Note: the PDK is modified. The flow below ran on IHP SG13G2 with a modified .lib file, in which the cells' delays, pin capacitances and power were randomly rescaled. The results are therefore not those of the original IHP SG13G2. The other PDK files (.lef, .gds, wire RC) are unchanged.

===== src/rtl/img_phase_sequencer.sv =====
`default_nettype none
// ============================================================================
// Module      : img_phase_sequencer
// Description : Sequences the image datapath through GRAY, COMPRESS and
//               ENCODE passes over a square frame. Generates the pixel
//               address stream, the capture and write strobes, the
//               block-boundary markers and sticky per-phase done flags.
//               Optional feature macro: PHASE_SEQ_ABORT_EN (adds abort_i).
// Revision    : 1.0 - initial release
// ============================================================================
module img_phase_sequencer #(
    parameter int IMG_LOG2 = 6,
    parameter int BLK_LOG2 = 2,
    parameter int RD_LAT   = 1
) (
    input  logic                clk,
    input  logic                rst,
    input  logic                start_i,
    input  logic                dp_ready_i,
`ifdef PHASE_SEQ_ABORT_EN
    input  logic                abort_i,
`endif
    output logic [IMG_LOG2-1:0] row_o,
    output logic [IMG_LOG2-1:0] col_o,
    output logic                pix_ce_o,
    output logic                out_we_o,
    output logic [1:0]          phase_o,
    output logic                blk_first_o,
    output logic                blk_last_o,
    output logic                busy_o,
    output logic                gray_done_o,
    output logic                compress_done_o,
    output logic                encode_done_o
);

    localparam int IDX_W = 2 * IMG_LOG2;
    localparam int BR_W  = IMG_LOG2 - BLK_LOG2;
    localparam int BP_W  = 2 * BLK_LOG2;
    localparam int LAT_W = (RD_LAT > 1) ? $clog2(RD_LAT) : 1;

    localparam logic [LAT_W-1:0] LAT_LAST = LAT_W'(RD_LAT - 1);
    localparam logic [IDX_W-1:0] IDX_LAST = '1;
    localparam logic [BP_W-1:0]  BPOS_LAST = '1;

    typedef enum logic [2:0] {
        ST_IDLE = 3'd0,
        ST_GRAY = 3'd1,
        ST_COMP = 3'd2,
        ST_ENC  = 3'd3,
        ST_DONE = 3'd4
    } top_e;

    typedef enum logic [1:0] {
        S_ADDR = 2'd0,
        S_CAP  = 2'd1,
        S_WR   = 2'd2
    } pix_e;

    top_e               top_q, top_d;
    pix_e               pix_q, pix_d;
    logic [IDX_W-1:0]   idx_q, idx_d;
    logic [LAT_W-1:0]   lat_q, lat_d;
    logic [2:0]         done_q, done_d;

    logic [IMG_LOG2-1:0] row_q, row_d;
    logic [IMG_LOG2-1:0] col_q, col_d;
    logic                pix_ce_q, pix_ce_d;
    logic [1:0]          phase_q, phase_d;
    logic                blk_first_q, blk_first_d;
    logic                blk_last_q, blk_last_d;
    logic                busy_q, busy_d;

    logic                abort_req;

`ifdef PHASE_SEQ_ABORT_EN
    assign abort_req = abort_i;
`else
    assign abort_req = 1'b0;
`endif

    // Next-state logic for the phase FSM, the pixel sub-FSM, the index and flags.
    always_comb begin
        top_d  = top_q;
        pix_d  = pix_q;
        idx_d  = idx_q;
        lat_d  = lat_q;
        done_d = done_q;

        case (top_q)
            ST_IDLE, ST_DONE: begin
                // abort has priority over start so an abort+start pair stays idle
                if (start_i && !abort_req) begin
                    top_d  = ST_GRAY;
                    pix_d  = S_ADDR;
                    idx_d  = '0;
                    lat_d  = '0;
                    done_d = '0;
                end
            end
            ST_GRAY, ST_COMP, ST_ENC: begin
                if (abort_req) begin
                    top_d  = ST_IDLE;
                    pix_d  = S_ADDR;
                    idx_d  = '0;
                    lat_d  = '0;
                    done_d = '0;
                end else begin
                    case (pix_q)
                        S_ADDR: begin
                            if (lat_q == LAT_LAST) begin
                                pix_d = S_CAP;
                                lat_d = '0;
                            end else begin
                                lat_d = lat_q + 1'b1;
                            end
                        end
                        S_CAP: begin
                            pix_d = S_WR;
                        end
                        S_WR: begin
                            if (dp_ready_i) begin
                                pix_d = S_ADDR;
                                lat_d = '0;
                                if (idx_q == IDX_LAST) begin
                                    // Last pixel of the pass: hand straight over to the next pass
                                    idx_d = '0;
                                    case (top_q)
                                        ST_GRAY: begin
                                            done_d[0] = 1'b1;
                                            top_d     = ST_COMP;
                                        end
                                        ST_COMP: begin
                                            done_d[1] = 1'b1;
                                            top_d     = ST_ENC;
                                        end
                                        default: begin
                                            done_d[2] = 1'b1;
                                            top_d     = ST_DONE;
                                        end
                                    endcase
                                end else begin
                                    idx_d = idx_q + 1'b1;
                                end
                            end
                        end
                        default: begin
                            pix_d = S_ADDR;
                        end
                    endcase
                end
            end
            default: begin
                top_d = ST_IDLE;
            end
        endcase
    end

    // Output decode from the next state so every strobe/address leaves a flop.
    always_comb begin
        row_d       = '0;
        col_d       = '0;
        pix_ce_d    = 1'b0;
        phase_d     = 2'd0;
        blk_first_d = 1'b0;
        blk_last_d  = 1'b0;
        busy_d      = 1'b0;

        case (top_d)
            ST_GRAY: begin
                // Raster order: upper half of idx is the row, lower half the column
                row_d    = idx_d[IDX_W-1 -: IMG_LOG2];
                col_d    = idx_d[IMG_LOG2-1:0];
                pix_ce_d = (pix_d == S_CAP);
                phase_d  = 2'd1;
                busy_d   = 1'b1;
            end
            ST_COMP, ST_ENC: begin
                // Block-major order: {block row, block col, row in block, col in block}
                row_d       = {idx_d[IDX_W-1 -: BR_W], idx_d[BP_W-1 -: BLK_LOG2]};
                col_d       = {idx_d[IMG_LOG2+BLK_LOG2-1 -: BR_W], idx_d[BLK_LOG2-1:0]};
                pix_ce_d    = (pix_d == S_CAP);
                phase_d     = (top_d == ST_COMP) ? 2'd2 : 2'd3;
                blk_first_d = (idx_d[BP_W-1:0] == '0);
                blk_last_d  = (idx_d[BP_W-1:0] == BPOS_LAST);
                busy_d      = 1'b1;
            end
            default: begin
                row_d = '0;
            end
        endcase
    end

    // State and output registers with synchronous reset to the idle state.
    always_ff @(posedge clk) begin
        if (rst) begin
            top_q       <= ST_IDLE;
            pix_q       <= S_ADDR;
            idx_q       <= '0;
            lat_q       <= '0;
            done_q      <= '0;
            row_q       <= '0;
            col_q       <= '0;
            pix_ce_q    <= 1'b0;
            phase_q     <= 2'd0;
            blk_first_q <= 1'b0;
            blk_last_q  <= 1'b0;
            busy_q      <= 1'b0;
        end else begin
            top_q       <= top_d;
            pix_q       <= pix_d;
            idx_q       <= idx_d;
            lat_q       <= lat_d;
            done_q      <= done_d;
            row_q       <= row_d;
            col_q       <= col_d;
            pix_ce_q    <= pix_ce_d;
            phase_q     <= phase_d;
            blk_first_q <= blk_first_d;
            blk_last_q  <= blk_last_d;
            busy_q      <= busy_d;
        end
    end

    // The write strobe is the only output that follows an input combinationally.
    assign out_we_o        = busy_q && (pix_q == S_WR) && dp_ready_i;
    assign row_o           = row_q;
    assign col_o           = col_q;
    assign pix_ce_o        = pix_ce_q;
    assign phase_o         = phase_q;
    assign blk_first_o     = blk_first_q;
    assign blk_last_o      = blk_last_q;
    assign busy_o          = busy_q;
    assign gray_done_o     = done_q[0];
    assign compress_done_o = done_q[1];
    assign encode_done_o   = done_q[2];

endmodule
`default_nettype wire

===== config.mk =====
export PLATFORM = ihp-sg13g2
export DESIGN_NAME = img_phase_sequencer
export DESIGN_NICKNAME = d
export VERILOG_FILES = /design/src/rtl/img_phase_sequencer.sv
export SDC_FILE = /design/constraint.sdc
export NUM_CORES = 1
export LEC_CHECK = 0
export BUFFER_PORTS_ARGS = -buffer_cell sg13g2_buf_2
export CAP_MARGIN = 20
export CORE_MARGIN = 22
export CORE_UTILIZATION = 27
export DETAILED_ROUTE_END_ITERATION = 8
export GPL_ROUTABILITY_DRIVEN = 0
export LIB_FILES = /design/modified/sg13g2_stdcell_typ_1p20V_25C.lib
export SYNTH_ARGS = -nofsm -noshare
export SYNTH_HDL_FRONTEND = slang
export SYNTH_SLANG_ARGS = --single-unit

===== constraint.sdc =====
create_clock -name clk -period 1.2 [get_ports clk]
set_input_delay 0.24 -clock clk [delete_from_list [all_inputs] [get_ports clk]]
set_output_delay 0.24 -clock clk [all_outputs]
set_load 0.1 [all_outputs]

===== ihp-sg13g2_excerpts/config.mk =====
# Some lines of ihp-sg13g2/config.mk
# The design's config.mk overrides what is set with ?=.
export DONT_USE_CELLS += \
sg13g2_lgcp_1 \
sg13g2_sighold \
sg13g2_slgcp_1 \
sg13g2_dfrbp_2
export IO_PLACER_V ?= Metal2
export IO_PLACER_H ?= Metal3
export MIN_ROUTING_LAYER    ?= Metal2
export MAX_ROUTING_LAYER    ?= Metal5

===== ihp-sg13g2_excerpts/tech.lef =====
# Some lines of ihp-sg13g2/lef/sg13g2_tech.lef
LAYER Metal2
  TYPE ROUTING ;
  DIRECTION VERTICAL ;
  PITCH 0.48 ;
  WIDTH 0.20 ;
END Metal2
LAYER Metal3
  TYPE ROUTING ;
  DIRECTION HORIZONTAL ;
  PITCH 0.42 ;
  WIDTH 0.20 ;
END Metal3
LAYER Metal4
  TYPE ROUTING ;
  DIRECTION VERTICAL ;
  PITCH 0.48 ;
  WIDTH 0.20 ;
END Metal4
LAYER Metal5
  TYPE ROUTING ;
  DIRECTION HORIZONTAL ;
  PITCH 0.42 ;
  WIDTH 0.20 ;
END Metal5
# Some lines of ihp-sg13g2/lef/sg13g2_stdcell.lef
SITE CoreSite
  CLASS CORE ;
  SIZE 0.48 BY 3.78 ;
END CoreSite

===== ihp-sg13g2_excerpts/setRC.tcl =====
# Some lines of ihp-sg13g2/setRC.tcl
# kohm/um and pF/um, for estimates until the routed wires are extracted.
set_layer_rc -layer Metal2 -resistance 2.53519E-03 -capacitance 1.69121E-04
set_layer_rc -layer Metal3 -resistance 1.54329E-03 -capacitance 1.82832E-04
set_layer_rc -layer Metal4 -resistance 6.31424E-04 -capacitance 1.66454E-04
set_layer_rc -layer Metal5 -resistance 6.84051E-04 -capacitance 8.57431E-05
set_wire_rc -signal -resistance 2.07259E-03 -capacitance 1.73072E-04
set_wire_rc -clock -resistance 2.48603E-03 -capacitance 1.44812E-04

===== ihp-sg13g2_excerpts/modified/cells.lib =====
/* Modified .lib (not the original IHP SG13G2 values) */
/* An excerpt, not the whole library; the values are the modified ones that the flow read. It holds,
   for a selection of cell families, the type with the most total area after synthesis of run 1.
   Some cells of the worst setup path after synthesis of run 1 are included. Some of that path's
   arcs have their delay table, with only the index points near the path's slews and loads. The
   other tables are samples, cut to their first index points. Other cells, attributes and tables are
   omitted. */
/* /design/modified/sg13g2_stdcell_typ_1p20V_25C.lib (modified) */
library (sg13g2_stdcell_typ_1p20V_25C) {
  delay_model : table_lookup;
  capacitive_load_unit (1,pf);
  leakage_power_unit : "1pW";
  time_unit : "1ns";
  voltage_unit : "1V";
  nom_voltage : 1.2;
  power_lut_template (POWER_7x7ds1) {
    variable_1 : input_transition_time;
    variable_2 : total_output_net_capacitance;
  }
  lu_table_template (TIMING_DELAY_7x7ds1) {
    variable_1 : input_net_transition;
    variable_2 : total_output_net_capacitance;
  }
  power_lut_template (passive_POWER_7x1ds1) {
    variable_1 : input_transition_time;
  }
  cell (sg13g2_a21oi_1) {
    area : 9.072;
    cell_leakage_power : 80.1339;
    pin (Y) {
      direction : "output";
      function : "!((A1*A2)+B1)";
      max_capacitance : 0.3;
      timing () {
        related_pin : "A1";
        timing_sense : negative_unate;
        timing_type : combinational;
        cell_rise (TIMING_DELAY_7x7ds1) {
          index_1 ("0.0186, 0.0966");
          index_2 ("0.001, 0.0234");
          values ( \
            "0.0295534, 0.112583", \
            "0.0457681, 0.133032" \
          );
        }
      }
      internal_power () {
        related_pin : "B1";
        rise_power (POWER_7x7ds1) {
          index_1 ("0.0186, 0.0966, 0.174");
          index_2 ("0.001, 0.0234, 0.039");
          values ( \
            "0.00114649, 0.00137523, 0.00135413", \
            "0.0011161, 0.00124801, 0.00127256", \
            "0.00119482, 0.00120887, 0.00123929" \
          );
        }
      }
    }
    pin (A1) {
      direction : "input";
      capacitance : 0.00358656;
    }
    pin (A2) {
      direction : "input";
      capacitance : 0.00362889;
    }
    pin (B1) {
      direction : "input";
      capacitance : 0.00342517;
    }
  }
  cell (sg13g2_and2_1) {
    area : 9.072;
    cell_leakage_power : 82.566;
    pin (X) {
      direction : "output";
      function : "(A*B)";
      max_capacitance : 0.3;
      timing () {
        related_pin : "A";
        timing_sense : positive_unate;
        timing_type : combinational;
        cell_rise (TIMING_DELAY_7x7ds1) {
          index_1 ("0.0186, 0.0966");
          index_2 ("0.001, 0.0234, 0.039");
          values ( \
            "0.0543639, 0.110767, 0.146604", \
            "0.0807595, 0.137961, 0.173735" \
          );
        }
      }
    }
    pin (A) {
      direction : "input";
      capacitance : 0.00284767;
    }
    pin (B) {
      direction : "input";
      capacitance : 0.00284045;
    }
  }
  cell (sg13g2_buf_1) {
    area : 7.2576;
    cell_leakage_power : 79.4282;
    pin (X) {
      direction : "output";
      function : "A";
      max_capacitance : 0.3;
    }
    pin (A) {
      direction : "input";
      capacitance : 0.00210495;
    }
  }
  cell (sg13g2_buf_4) {
    area : 14.5152;
    pin (X) {
      direction : "output";
      function : "A";
      max_capacitance : 1.2;
      timing () {
        related_pin : "A";
        timing_sense : positive_unate;
        timing_type : combinational;
        cell_fall (TIMING_DELAY_7x7ds1) {
          index_1 ("0.0966, 0.174");
          index_2 ("0.001, 0.0936");
          values ( \
            "0.101842, 0.168356", \
            "0.127016, 0.195657" \
          );
        }
      }
    }
    pin (A) {
      direction : "input";
      capacitance : 0.003443;
    }
  }
  cell (sg13g2_dfrbpq_1) {
    area : 48.9888;
    cell_leakage_power : 255.258;
    pin (Q) {
      direction : "output";
      function : "IQ";
      max_capacitance : 0.3;
      timing () {
        related_pin : "CLK";
        timing_sense : non_unate;
        timing_type : rising_edge;
        cell_rise (TIMING_DELAY_7x7ds1) {
          index_1 ("0.0186, 0.0966, 0.174");
          index_2 ("0.001, 0.0234, 0.039");
          values ( \
            "0.109418, 0.155089, 0.18541", \
            "0.135718, 0.181791, 0.212194", \
            "0.153686, 0.199675, 0.23007" \
          );
        }
      }
    }
    pin (CLK) {
      direction : "input";
      capacitance : 0.0026312;
      internal_power () {
        rise_power (passive_POWER_7x1ds1) {
          index_1 ("0.0186, 0.0966, 0.174");
          values ( \
            "0.00618621, 0.00596988, 0.00598466" \
          );
        }
      }
    }
    pin (D) {
      direction : "input";
      capacitance : 0.00134864;
    }
    pin (RESET_B) {
      direction : "input";
      capacitance : 0.00483233;
    }
    ff (IQ,IQN) {
      clear : "RESET_B'";
      clocked_on : "CLK";
      next_state : "D";
    }
  }
  cell (sg13g2_inv_1) {
    area : 5.4432;
    cell_leakage_power : 32.1316;
    pin (Y) {
      direction : "output";
      function : "!(A)";
      max_capacitance : 0.3;
      timing () {
        related_pin : "A";
        timing_sense : negative_unate;
        timing_type : combinational;
        cell_rise (TIMING_DELAY_7x7ds1) {
          index_1 ("0.0186, 0.0966, 0.174");
          index_2 ("0.001, 0.0234");
          values ( \
            "0.0187139, 0.0772562", \
            "0.0362484, 0.115915", \
            "0.045008, 0.146537" \
          );
        }
      }
    }
    pin (A) {
      direction : "input";
      capacitance : 0.0025807;
    }
  }
  cell (sg13g2_mux2_1) {
    area : 18.144;
    cell_leakage_power : 189.681;
    pin (X) {
      direction : "output";
      function : "(!S*A0)+(S*A1)";
      max_capacitance : 0.3;
      timing () {
        related_pin : "A0";
        timing_sense : positive_unate;
        timing_type : combinational;
        cell_rise (TIMING_DELAY_7x7ds1) {
          index_1 ("0.0186, 0.0966, 0.174");
          index_2 ("0.001, 0.0234, 0.039");
          values ( \
            "0.0676534, 0.128128, 0.16614", \
            "0.0980647, 0.158824, 0.196918", \
            "0.118759, 0.180283, 0.2185" \
          );
        }
      }
    }
    pin (A0) {
      direction : "input";
      capacitance : 0.00311422;
    }
    pin (A1) {
      direction : "input";
      capacitance : 0.00323076;
    }
    pin (S) {
      direction : "input";
      capacitance : 0.00565635;
    }
  }
  cell (sg13g2_nand2_1) {
    area : 7.2576;
    cell_leakage_power : 57.6844;
    pin (Y) {
      direction : "output";
      function : "!(A*B)";
      max_capacitance : 0.3;
    }
    pin (A) {
      direction : "input";
      capacitance : 0.00357855;
    }
    pin (B) {
      direction : "input";
      capacitance : 0.00369287;
    }
  }
  cell (sg13g2_nand3b_1) {
    area : 12.7008;
    pin (Y) {
      direction : "output";
      function : "!(!A_N*B*C)";
      max_capacitance : 0.3;
      timing () {
        related_pin : "C";
        timing_sense : negative_unate;
        timing_type : combinational;
        cell_fall (TIMING_DELAY_7x7ds1) {
          index_1 ("0.0186, 0.0966");
          index_2 ("0.001, 0.0234");
          values ( \
            "0.0349361, 0.11386", \
            "0.0494286, 0.131632" \
          );
        }
      }
    }
    pin (A_N) {
      direction : "input";
      capacitance : 0.00275597;
    }
    pin (B) {
      direction : "input";
      capacitance : 0.00368663;
    }
    pin (C) {
      direction : "input";
      capacitance : 0.0037074;
    }
  }
  cell (sg13g2_nor2_1) {
    area : 7.2576;
    cell_leakage_power : 33.9986;
    pin (Y) {
      direction : "output";
      function : "!(A+B)";
      max_capacitance : 0.3;
      timing () {
        related_pin : "B";
        timing_sense : negative_unate;
        timing_type : combinational;
        cell_rise (TIMING_DELAY_7x7ds1) {
          index_1 ("0.0186, 0.0966, 0.174");
          index_2 ("0.039, 0.0648, 0.108");
          values ( \
            "0.260557, 0.410245, 0.660982", \
            "0.296315, 0.44658, 0.697739", \
            "0.331208, 0.481401, 0.732496" \
          );
        }
      }
      internal_power () {
        related_pin : "B";
        rise_power (POWER_7x7ds1) {
          index_1 ("0.0186, 0.0966, 0.174");
          index_2 ("0.001, 0.0234");
          values ( \
            "0.00165321, 0.00196243", \
            "0.00159147, 0.00177497", \
            "0.00170552, 0.0017586" \
          );
        }
      }
    }
    pin (A) {
      direction : "input";
      capacitance : 0.00377044;
    }
    pin (B) {
      direction : "input";
      capacitance : 0.00361963;
    }
  }
  cell (sg13g2_o21ai_1) {
    area : 9.072;
    cell_leakage_power : 94.98;
    pin (Y) {
      direction : "output";
      function : "!((A1+A2)*B1)";
      max_capacitance : 0.3;
      timing () {
        related_pin : "A1";
        timing_sense : negative_unate;
        timing_type : combinational;
        cell_rise (TIMING_DELAY_7x7ds1) {
          index_1 ("0.0186, 0.0966, 0.174");
          index_2 ("0.001, 0.0234");
          values ( \
            "0.0554784, 0.18561", \
            "0.0791391, 0.212507", \
            "0.0945237, 0.235525" \
          );
        }
      }
    }
    pin (A1) {
      direction : "input";
      capacitance : 0.00404586;
    }
    pin (A2) {
      direction : "input";
      capacitance : 0.00400872;
    }
    pin (B1) {
      direction : "input";
      capacitance : 0.00385156;
    }
  }
  cell (sg13g2_or3_1) {
    area : 12.7008;
    cell_leakage_power : 57.3038;
    pin (X) {
      direction : "output";
      function : "(A+B+C)";
      max_capacitance : 0.3;
      timing () {
        related_pin : "A";
        timing_sense : positive_unate;
        timing_type : combinational;
        cell_rise (TIMING_DELAY_7x7ds1) {
          index_1 ("0.0186, 0.0966, 0.174");
          index_2 ("0.001, 0.0234");
          values ( \
            "0.0477717, 0.0978258", \
            "0.0780271, 0.128373", \
            "0.0985969, 0.149751" \
          );
        }
      }
    }
    pin (A) {
      direction : "input";
      capacitance : 0.00306119;
    }
    pin (B) {
      direction : "input";
      capacitance : 0.0029826;
    }
    pin (C) {
      direction : "input";
      capacitance : 0.00283563;
    }
  }
  cell (sg13g2_tiehi) {
    area : 7.2576;
    cell_leakage_power : 26.1297;
    pin (L_HI) {
      direction : "output";
      function : "1";
    }
  }
  cell (sg13g2_xnor2_1) {
    area : 14.5152;
    cell_leakage_power : 169.447;
    pin (Y) {
      direction : "output";
      function : "!(A^B)";
      max_capacitance : 0.3;
      timing () {
        related_pin : "A";
        timing_sense : non_unate;
        timing_type : combinational;
        cell_rise (TIMING_DELAY_7x7ds1) {
          index_1 ("0.0186, 0.0966, 0.174");
          index_2 ("0.001, 0.0234");
          values ( \
            "0.0397092, 0.136083", \
            "0.0598146, 0.159566", \
            "0.0723045, 0.179848" \
          );
        }
      }
    }
    pin (A) {
      direction : "input";
      capacitance : 0.00680237;
    }
    pin (B) {
      direction : "input";
      capacitance : 0.00615686;
    }
  }
}

Results with the modified .lib:
* The excerpt's cells in the synthesized netlist of run 1
** Cells by type
- dfrbpq_1 :: count 38, area of all instances 1861.6 sq um
- a21oi_1 :: count 25, area of all instances 226.8 sq um
- nor2_1 :: count 22, area of all instances 159.7 sq um
- o21ai_1 :: count 12, area of all instances 108.9 sq um
- nand2_1 :: count 14, area of all instances 101.6 sq um
- inv_1 :: count 12, area of all instances 65.3 sq um
- and2_1 :: count 7, area of all instances 63.5 sq um
- xnor2_1 :: count 4, area of all instances 58.1 sq um
- buf_1 :: count 7, area of all instances 50.8 sq um
- nand3b_1 :: count 4, area of all instances 50.8 sq um
- or3_1 :: count 3, area of all instances 38.1 sq um
- mux2_1 :: count 2, area of all instances 36.3 sq um
- buf_4 :: count 2, area of all instances 29.0 sq um
- tiehi :: count 1, area of all instances 7.3 sq um
- other types (23) :: count 72, area of all instances 890.8 sq um
- total :: count 225, area of all instances 3748.4 sq um

* Worst setup path after synthesis of run 1, arc by arc
No wires, ideal clock.
** Launch
- Path type :: input to output
- Input arrival :: 0.2400 ns
** Arcs
- nand3b_1 :: timing arc C -> Y, transitions rise -> fall, input transition 0.0000 ns, fanout 5, load capacitance 0.0200 pF, cell delay 0.0980 ns
- buf_4 :: timing arc A -> X, transitions fall -> fall, input transition 0.1095 ns, fanout 10, load capacitance 0.0376 pF, cell delay 0.1325 ns
- nor2_1 :: timing arc B -> Y, transitions fall -> rise, input transition 0.0464 ns, fanout 1, load capacitance 0.1000 pF, cell delay 0.6276 ns
** At the end point
- Arrival :: 1.0981 ns
- Required time :: 0.9600 ns
- Path slack :: -0.1381 ns

Results with the modified .lib:
==> results.ini, run 1 <==
[status]
status=finished, final reports clean

[routing]
ant_nets=0
drcViolationCount=0
drt_first_pass_iters=4
metal4WireLength_um=349
metal3_length_um=3010
routedLengthmetal2_um=3730
top_layer_used=Metal4
vias=1794
avgRoutedWirePerCell_um=23.0
routed_via_density=5.82
drt_first_iter_violations=137
routed_wl_um=7090

[clock_network]
cts_max_path_buffers=2
cts.htree.levels=3
cts_inserted_buffers=9
clk_latency_ns=0.23
cts_root_buffer=buf_4
path_clk_slew_ns=0.04
holdBufCountCts=0
cts_tree=built
cts_num_sinks=38

[sta]
drv_fanout=0
layout_setup_ws_ns=0.149
setup_viol=0
timing.hold.ws_ns=0.160
maxClockFrequency_mhz=952
hold_violations=0
finalSetupTns_ns=0
final.setup_skew_ns=0.00662
slew_violations=0
fin_crit_ns=1.05
fin_crit_sh_pct=87.5
slew_headroom_pct=87.5
rsz0062_at_grt=no
worst_pin_slew_ns=0.313

[synthesis]
synth.area.mux_share_pct=0.968
yosysTopAreaCell=dfrbpq_1
synth_top_area_share_pct=49.7
avgSynthCellArea_um2=16.7
synth_compound_area_share_pct=16.1
synthXorXnorAreaFrac_pct=2.32
synth.distinct_cells=37
syn_inst=225
ys.warnings.count=1
yosysSeqAreaShare_pct=49.7
synth_comb_area_leader=simple AND/OR/NAND/NOR gates
ys_ff_latch=38
synth_area_um2=3750
synth_area_leaders=dfrbpq_1 (50%), a21oi_1 (6.1%), nor2_1 (4.3%)
yosys.area_share.simple_pct=23.7

[power]
ir_worst_vdd_mv=10.8
p_leak_nw=265
pwr_density_cell_nw_per_um2=347
power_mw=1.52

[global_routing]
grt_usage_pct=3.86
grt-ovfl-total=0
grt_pass1_vias=1801
grt_first_pass_wirelength_um=11400
grt_max_degree=9
antenna_found_initial=0

[worst_setup_path]
crit_path_end_kind=flop
worst_ep_arrival_time_ns=1.18
cp_data_required_time_ns=1.33
startpoint_type=flop
critPathKind=reg2reg
crit_path_max_fanout=7

[final_layout]
synthToLayoutAreaGrowth_pct=17.2
diodes=0
layout.nets=312
final_cell_mix=dfrbpq_1 (38), tiehi (38), buf_2 (28), a21oi_1 (25), nor2_1 (21)
drive_gt1_share_pct=15.6
stdcell_area_um2=4390

[place]
dp_slack_ns=0.0191
post_dp_cell_area_um2=4220
io_buffers=25
hpwl_um=5620

[floorplan]
num_io_pins=26
num_rows=30
start_util_pct=28.1
dieArea_um2=26200
die_x_um=162
coreArea_um2=13300
dieHeight_um=162
n_tap_cell=0

[hold_path]
min_path_type=in2reg

[flow_run]
drv_cap=0

[registers in the layout, summed over array words and instances, names as in the netlist]
register	flops
idx_q	12
col_o	6
row_o	6
done_q	3
top_q	3
phase_o	2
pix_q	2
blk_first_o	1
blk_last_o	1
busy_o	1
pix_ce_o	1
[routing by layer]
metal   GRT usage [%]  vias up
Metal5              0        -
Metal4          0.209        0
Metal3           5.85       62
Metal2           9.89      787
Metal1              -      945
[where the power goes]
group / switching [mW] / internal (mW)
combinational: 0.0950 / 0.0191
sequential: 0.00498 / 0.964
clock: 0.274 / 0.166
[cells by family (layout without fill, tap and decap cells)]
family,Yosys count,after routing
simple gates,94,94
compound gates,57,57
xor+xnor,6,6
other cells,1,38
mux,2,2
flops,38,38
buf+inv,27,73
[critical path, cell delays in order, from the launching register on]
cell	delay, ns
dfrbpq_1	0.19
nand2_1	0.14
nor4_2	0.28
nand3b_1	0.10
and2_1	0.10
nor4_2	0.14
[final cells by class]
| cell class | instances | area, µm² |
|---|---|---|
| clock buffers | 9 | 131 |
| clock inverters | 2 | 10.9 |
| fillers | 881 | 8940 |
| inverters | 13 | 76.2 |
| multi-input cells | 159 | 1620 |
| flip-flops and latches | 38 | 1860 |
| tie cells | 38 | 276 |
| repair buffers | 49 | 421 |
[Yosys cell counts (all sizes together)]
cell	count
a21o	8
a21oi	25
a221oi	9
a22oi	3
and2	7
and3	3
and4	1
buf	14
dfrbpq	38
inv	13
mux2	2
nand2	14
nand2b	2
nand3	9
nand3b	4
nand4	4
nor2	23
nor2b	4
nor3	9
nor4	4
o21ai	12
or2	4
or3	4
or4	2
tiehi	1
xnor2	4
xor2	2
[path summary, 6_finish.rpt]
check                  from         end  slack [ns]  depth (start not counted)
setup / recovery   idx_q[1]  blk_last_o        0.15                          5
hold / removal      start_i   done_q[2]        0.16                          2
setup reg to reg   idx_q[1]  blk_last_o        0.15                          5
hold reg to reg   done_q[0]   done_q[0]        0.22                          2
[per-stage QoR]
| stage | cells | utilization [%] |
|---|---|---|
| floorplan | 262 | - |
| global placement | 295 | 31.7 |
| detailed placement | 295 | 31.7 |
| CTS | 306 | 32.8 |
| global route | 308 | 32.9 |
| finish | 308 | 32.9 |
[what timing repair did]
item	in CTS	in global routing
setup endpoints to repair	1	1
setup buffers	0	2
gates resized for setup	1	1
(Power assumes the default switching activity.)
==> run 2: changes to the inputs <==
--- a/config.mk
+++ b/config.mk
@@ -5,6 +5,7 @@
 export SDC_FILE = /design/constraint.sdc
 export NUM_CORES = 1
 export LEC_CHECK = 0
+export ABC_AREA = 1
 export BUFFER_PORTS_ARGS = -buffer_cell sg13g2_buf_2
 export CAP_MARGIN = 20
 export CORE_MARGIN = 22
Results with the modified .lib:
==> run 2 against run 1 <==
Against the previous run:
- critical endpoint is now out_we_o
- combinational power grew 9%
- final cell count increased by 1.6%
- global-route usage shrank 0.28 points
- synthesized area down 6.1%
- critical path type is now reg2out
- critical path depth did not move
- largest power group unchanged
==> results.ini, run 2 <==
[synthesis]
yosys-top-cells-count=nand2_1 (52), dfrbpq_1 (38), inv_1 (38)
yosysSeqAreaShare_pct=52.9  ; +3.2 points
synth_area_um2=3520  ; -6.1%
synth_area_leaders=dfrbpq_1 (53%), nand2_1 (11%), nand3_1 (7.0%)
synth.distinct_cells=24  ; -35%
avgSynthCellArea_um2=15.0  ; -10%
yosysMostFrequentCell=nand2_1
ys_ff_latch=38  ; unchanged
ys.warnings.count=1  ; unchanged
syn_inst=235  ; +4.4%
yosysTopAreaCell=dfrbpq_1
synth_top_area_share_pct=52.9  ; +3.2 points
synth_ff_type=dfrbpq_1

[routing]
routed_via_density=5.00  ; -14%
drcViolationCount=0  ; unchanged
metal3_length_um=2840  ; -5.6%
vias=1566  ; -13%
drt_first_pass_iters=4  ; unchanged
routed_wl_um=6140  ; -13%
routedLengthmetal2_um=3210  ; -14%
drt_first_iter_violations=68  ; -50%
ant_nets=0  ; unchanged
metal4WireLength_um=83  ; -76%
avgRoutedWirePerCell_um=19.6  ; -15%

[final_layout]
drive_gt1_share_pct=18.2  ; +2.6 points
synthToLayoutAreaGrowth_pct=18.1
stdcell_area_um2=4160  ; -5.3%
layout.nets=317  ; +1.6%
largest_reg_flops=12  ; unchanged
final_cell_mix=nand2_1 (52), inv_1 (40), dfrbpq_1 (38), tiehi (38)
regMostFlops=idx_q
final_core_util_pct=32.2  ; -0.70 points
final_common_cell=nand2_1
diodes=0  ; unchanged

[clock_network]
cts_inserted_buffers=9  ; unchanged
postCtsSetupBuffers=0  ; unchanged
cts_root_buffer=buf_4
cts_tree=built
cts_max_path_buffers=2  ; unchanged
path_clk_slew_ns=0.04  ; about the same
cts_resized=0  ; -1
cts.htree.levels=3  ; unchanged
clk_latency_ns=0.23  ; about the same
holdBufCountCts=0  ; unchanged
cts_num_sinks=38  ; unchanged

[power]
pwr_density_cell_nw_per_um2=367  ; +5.8%
power_mw=1.53  ; +0.20%
p_leak_nw=255  ; -3.7%
ir_worst_vdd_mv=3.98  ; -63%

[floorplan]
start_util_pct=27.3  ; -0.81 points
num_io_pins=26  ; unchanged
n_tap_cell=0  ; unchanged
dieArea_um2=25000  ; -4.4%
coreArea_um2=12900  ; -3.3%
num_rows=30  ; unchanged
dieHeight_um=158  ; -2.2%
die_x_um=158  ; -2.2%

[status]
status=finished, final reports clean

[sta]
slew_headroom_pct=91.1  ; +3.6 points
setup_viol=0  ; unchanged
slew_violations=0  ; unchanged
drv_fanout=0  ; unchanged
hold_violations=0  ; unchanged
finalSetupTns_ns=0  ; unchanged
fin_crit_ns=1.06  ; +0.00681 ns
final.setup_skew_ns=0.00432  ; -0.00230 ns
maxClockFrequency_mhz=946  ; -0.64%
worst_pin_slew_ns=0.223  ; -0.0906 ns
layout_setup_ws_ns=0.143  ; -0.00681 ns
fin_crit_sh_pct=88.1  ; +0.57 points
rsz0062_at_grt=no

[place]
hpwl_um=5030  ; -11%
post_dp_cell_area_um2=4020  ; -4.9%
io_buffers=25  ; unchanged
dp_slack_ns=0.134  ; +0.115 ns

[worst_setup_path]
worst_ep_arrival_time_ns=0.82  ; -0.36 ns
crit_path_max_fanout=6  ; -1
crit_path_end_kind=output pin
startpoint_type=flop
critPathKind=reg2out
cp_data_required_time_ns=0.96  ; -0.37 ns

[hold_path]
min_path_type=in2reg

[global_routing]
grt_usage_pct=3.58  ; -0.28 points
antenna_found_initial=0  ; unchanged
grt_pass1_vias=1677  ; -6.9%
grt_max_degree=9  ; unchanged
grt_first_pass_wirelength_um=9810  ; -14%
grt-ovfl-total=0  ; unchanged

[flow_run]
drv_cap=0  ; unchanged

[run 2: cell types whose count changed after synthesis, sizes merged, moves of 8 or more]
cell    change
a221oi      -9
buf        -10
inv        +31
nand2      +41
nand3      +18
nor3        -8
[run 2: stage by stage]
step,std cells,hold WS [ns]
2_1_floorplan,272,0.188
5_1_grt,313,0.131
3_5_place_dp,302,0.197
4_1_cts,313,0.143
6_report,313,0.149
3_3_place_gp,302,0.195
[run 2: kinds of logic after synthesis]
family	count (synthesis)	synth area share, %
and+or+nand+nor	120	29.1
buffers and inverters	48	9.48
DFF	38	52.9
AOI/OAI and AO/OA	28	8.39
other	1	0.206
[run 2: area by class of cell]
cell class	count	area [µm²]
clock buffer	9	131
sequential	38	1860
timing repair buffer	34	296
multi-input combinational	148	1320
tie	38	276
clock inverter	2	10.9
inverter	44	265
fill	887	8740
[run 2: worst paths after layout]
path | to | slack, ns | cells after the start | start
max | out_we_o | 0.14 | 5 | pix_q[1]
min | top_q[2] | 0.15 | 2 | rst
max reg2reg | busy_o | 0.19 | 8 | top_q[1]
min reg2reg | done_q[0] | 0.20 | 2 | done_q[0]
[run 2: where the power goes]
group	internal (mW)	switching (mW)
registers	0.966	0.00622
logic	0.0203	0.104
clock network	0.166	0.264
[run 2: per-layer routing]
metal | global-route usage [%] | share of wire (%) | up-vias
Metal3 | 6.04 | 46 | 16
Metal4 | 0.0188 | 1.4 | 0
Metal5 | 0 | 0 | -
Metal1 | - | - | 901
Metal2 | 8.56 | 52 | 649
[run 2: critical path, cell delays in order (launching register included)]
cell and delay (ns):
dfrbpq_1 0.17, nand3_1 0.08, inv_2 0.06, nand2_1 0.04
inv_1 0.03, buf_2 0.21
==> run 3: changes to the inputs <==
--- a/config.mk
+++ b/config.mk
@@ -8,7 +8,7 @@
 export ABC_AREA = 1
 export BUFFER_PORTS_ARGS = -buffer_cell sg13g2_buf_2
 export CAP_MARGIN = 20
-export CORE_MARGIN = 22
+export CORE_MARGIN = 20
 export CORE_UTILIZATION = 27
 export DETAILED_ROUTE_END_ITERATION = 8
 export GPL_ROUTABILITY_DRIVEN = 0
Results with the modified .lib:
==> run 3 against run 2 <==
Against the previous run:
- via count is 4.5% higher
- wire length shrank 1.1%
- combinational power about the same
- utilization rose by 0.92 points
- worst hold slack improved by 0.016 ns
- sequential share of layout area is 0.26 points higher
- maximum frequency is 1.2% lower
- critical path depth is the same
- clock power up 2%
- final cell count fell by 1.3%
==> results.ini, run 3 (synthesis gave the netlist of run 2 again) <==
[global_routing]
grt_usage_pct=3.73  ; +0.14 points
grt_max_degree=9  ; unchanged
grt_first_pass_wirelength_um=9710  ; -1.0%
grt-ovfl-total=0  ; unchanged
gr-max-usage-layer=Metal2
grt_use_metal4_pct=0  ; -0.019 points
grt.metal3_usage_pct=6.20  ; +0.16 points
metal2_usage_pct=9.03  ; +0.46 points
grt_pass1_vias=1657  ; -1.2%
antenna_found_initial=0  ; unchanged

[worst_setup_path]
slowest_stage=buf_2
crit_chain=nand3_1, inv_2, nand2_1, inv_1, buf_2
slowest_delay_ns=0.21  ; about the same
cp_data_required_time_ns=0.96  ; about the same
crit_path_max_fanout=6  ; unchanged
worst_ep_arrival_time_ns=0.83  ; about the same
critPathKind=reg2out
startpoint_type=flop
crit_path_end_kind=output pin

[final_layout]
layout.nets=313  ; -1.3%
final_cell_mix=nand2_1 (52), inv_1 (40), dfrbpq_1 (38), tiehi (38), nand3_1 (27)
drive_gt1_share_pct=18.4  ; +0.24 points
nFillCells=853  ; -3.8%
regMostFlops=idx_q
largest_reg_flops=12  ; unchanged
synthToLayoutAreaGrowth_pct=17.4
diodes=0  ; unchanged
final_common_cell=nand2_1

[floorplan]
start_util_pct=28.2  ; +0.94 points
num_rows=29  ; -3.3%
dieHeight_um=154  ; -2.5%
n_tap_cell=0  ; unchanged
coreArea_um2=12500  ; -3.3%
die_x_um=154  ; -2.5%
dieArea_um2=23800  ; -5.0%
num_io_pins=26  ; unchanged

[sta]
drv_fanout=0  ; unchanged
setup_viol=0  ; unchanged
maxClockFrequency_mhz=935  ; -1.2%
final.setup_skew_ns=0.00516  ; +0.000846 ns
worst_pin_slew_ns=0.240  ; +0.0172 ns
fin_crit_ns=1.07  ; +0.0123 ns
slew_violations=0  ; unchanged
hold_violations=0  ; unchanged
timing.hold.ws_ns=0.164  ; +0.0157 ns
fin_crit_sh_pct=89.1  ; +1.0 points
slew_headroom_pct=90.4  ; -0.69 points
finalSetupTns_ns=0  ; unchanged
rsz0062_at_grt=no

[status]
status=finished, final reports clean

[clock_network]
cts_tree=built
cts.htree.levels=3  ; unchanged
cts_resized=0  ; unchanged
clk_latency_ns=0.24  ; about the same
postCtsSetupBuffers=0  ; unchanged
cts_root_buffer=buf_4
cts_num_sinks=38  ; unchanged
path_clk_slew_ns=0.04  ; about the same
holdBufCountCts=0  ; unchanged
cts_max_path_buffers=2  ; unchanged
cts_inserted_buffers=9  ; unchanged

[routing]
routed_wl_um=6070  ; -1.1%
routed_via_density=5.29  ; +5.8%
drcViolationCount=0  ; unchanged
avgRoutedWirePerCell_um=19.7  ; +0.22%
ant_nets=0  ; unchanged
drt_first_pass_iters=4  ; unchanged
drt_first_iter_violations=84  ; +24%
vias=1636  ; +4.5%

[hold_path]
min_path_type=in2reg

[place]
io_buffers=25  ; unchanged
hpwl_um=4910  ; -2.4%

[power]
ir_worst_vdd_mv=4.64  ; +16%
pwr_density_cell_nw_per_um2=371  ; +1.1%
p_leak_nw=244  ; -4.4%

[flow_run]
drv_cap=0  ; unchanged

-- run 3: cell type report --
cell class | instances | area [µm²] | area share (%)
clock inverters | 2 | 10.9 | 0.263
inverters | 44 | 265 | 6.41
repair buffers | 30 | 272 | 6.58
flip-flops and latches | 38 | 1860 | 45.0
tie cells | 38 | 276 | 6.67
clock buffers | 9 | 131 | 3.16
multi-input cells | 148 | 1320 | 31.9
-- run 3: worst paths after layout --
path | slack, ns | end | depth (start not counted) | startpoint
min reg2reg | 0.20 | done_q[0] | 2 | done_q[0]
min | 0.16 | top_q[2] | 3 | start_i
max | 0.13 | out_we_o | 5 | pix_q[1]
max reg2reg | 0.21 | blk_last_o | 8 | top_q[1]
-- run 3: where the power goes --
part,internal (mW),switching (mW)
clock,0.166,0.272
combinational,0.0197,0.104
sequential,0.966,0.00656
total,1.15,0.383
-- run 3: stage by stage --
stage | instances | utilization, % | power (mW) | cell area [µm²] | setup WS, ns
6_report | 309 | 33.2 | 1.54 | 4140 | 0.130
5_1_grt | 309 | 33.2 | 1.62 | 4140 | 0.0541
4_1_cts | 309 | 33.2 | 1.56 | 4140 | 0.122
3_5_place_dp | 298 | 32.0 | 1.11 | 3990 | 0.119
3_3_place_gp | 298 | 32.0 | 1.11 | 3990 | 0.163
2_1_floorplan | 272 | - | 1.08 | 3790 | 0.303
-- run 3: critical path: cells and delay by family, from the launching register on --
kind / cells / cell delay (ns)
flops: 1 / 0.17
simple gates: 2 / 0.12
buf+inv: 3 / 0.30
-- run 3: routing by layer --
metal	vias to the layer above	routed length, µm
Metal5	-	0
Metal4	0	96
Metal3	25	2940
Metal2	726	3030
Metal1	885	-
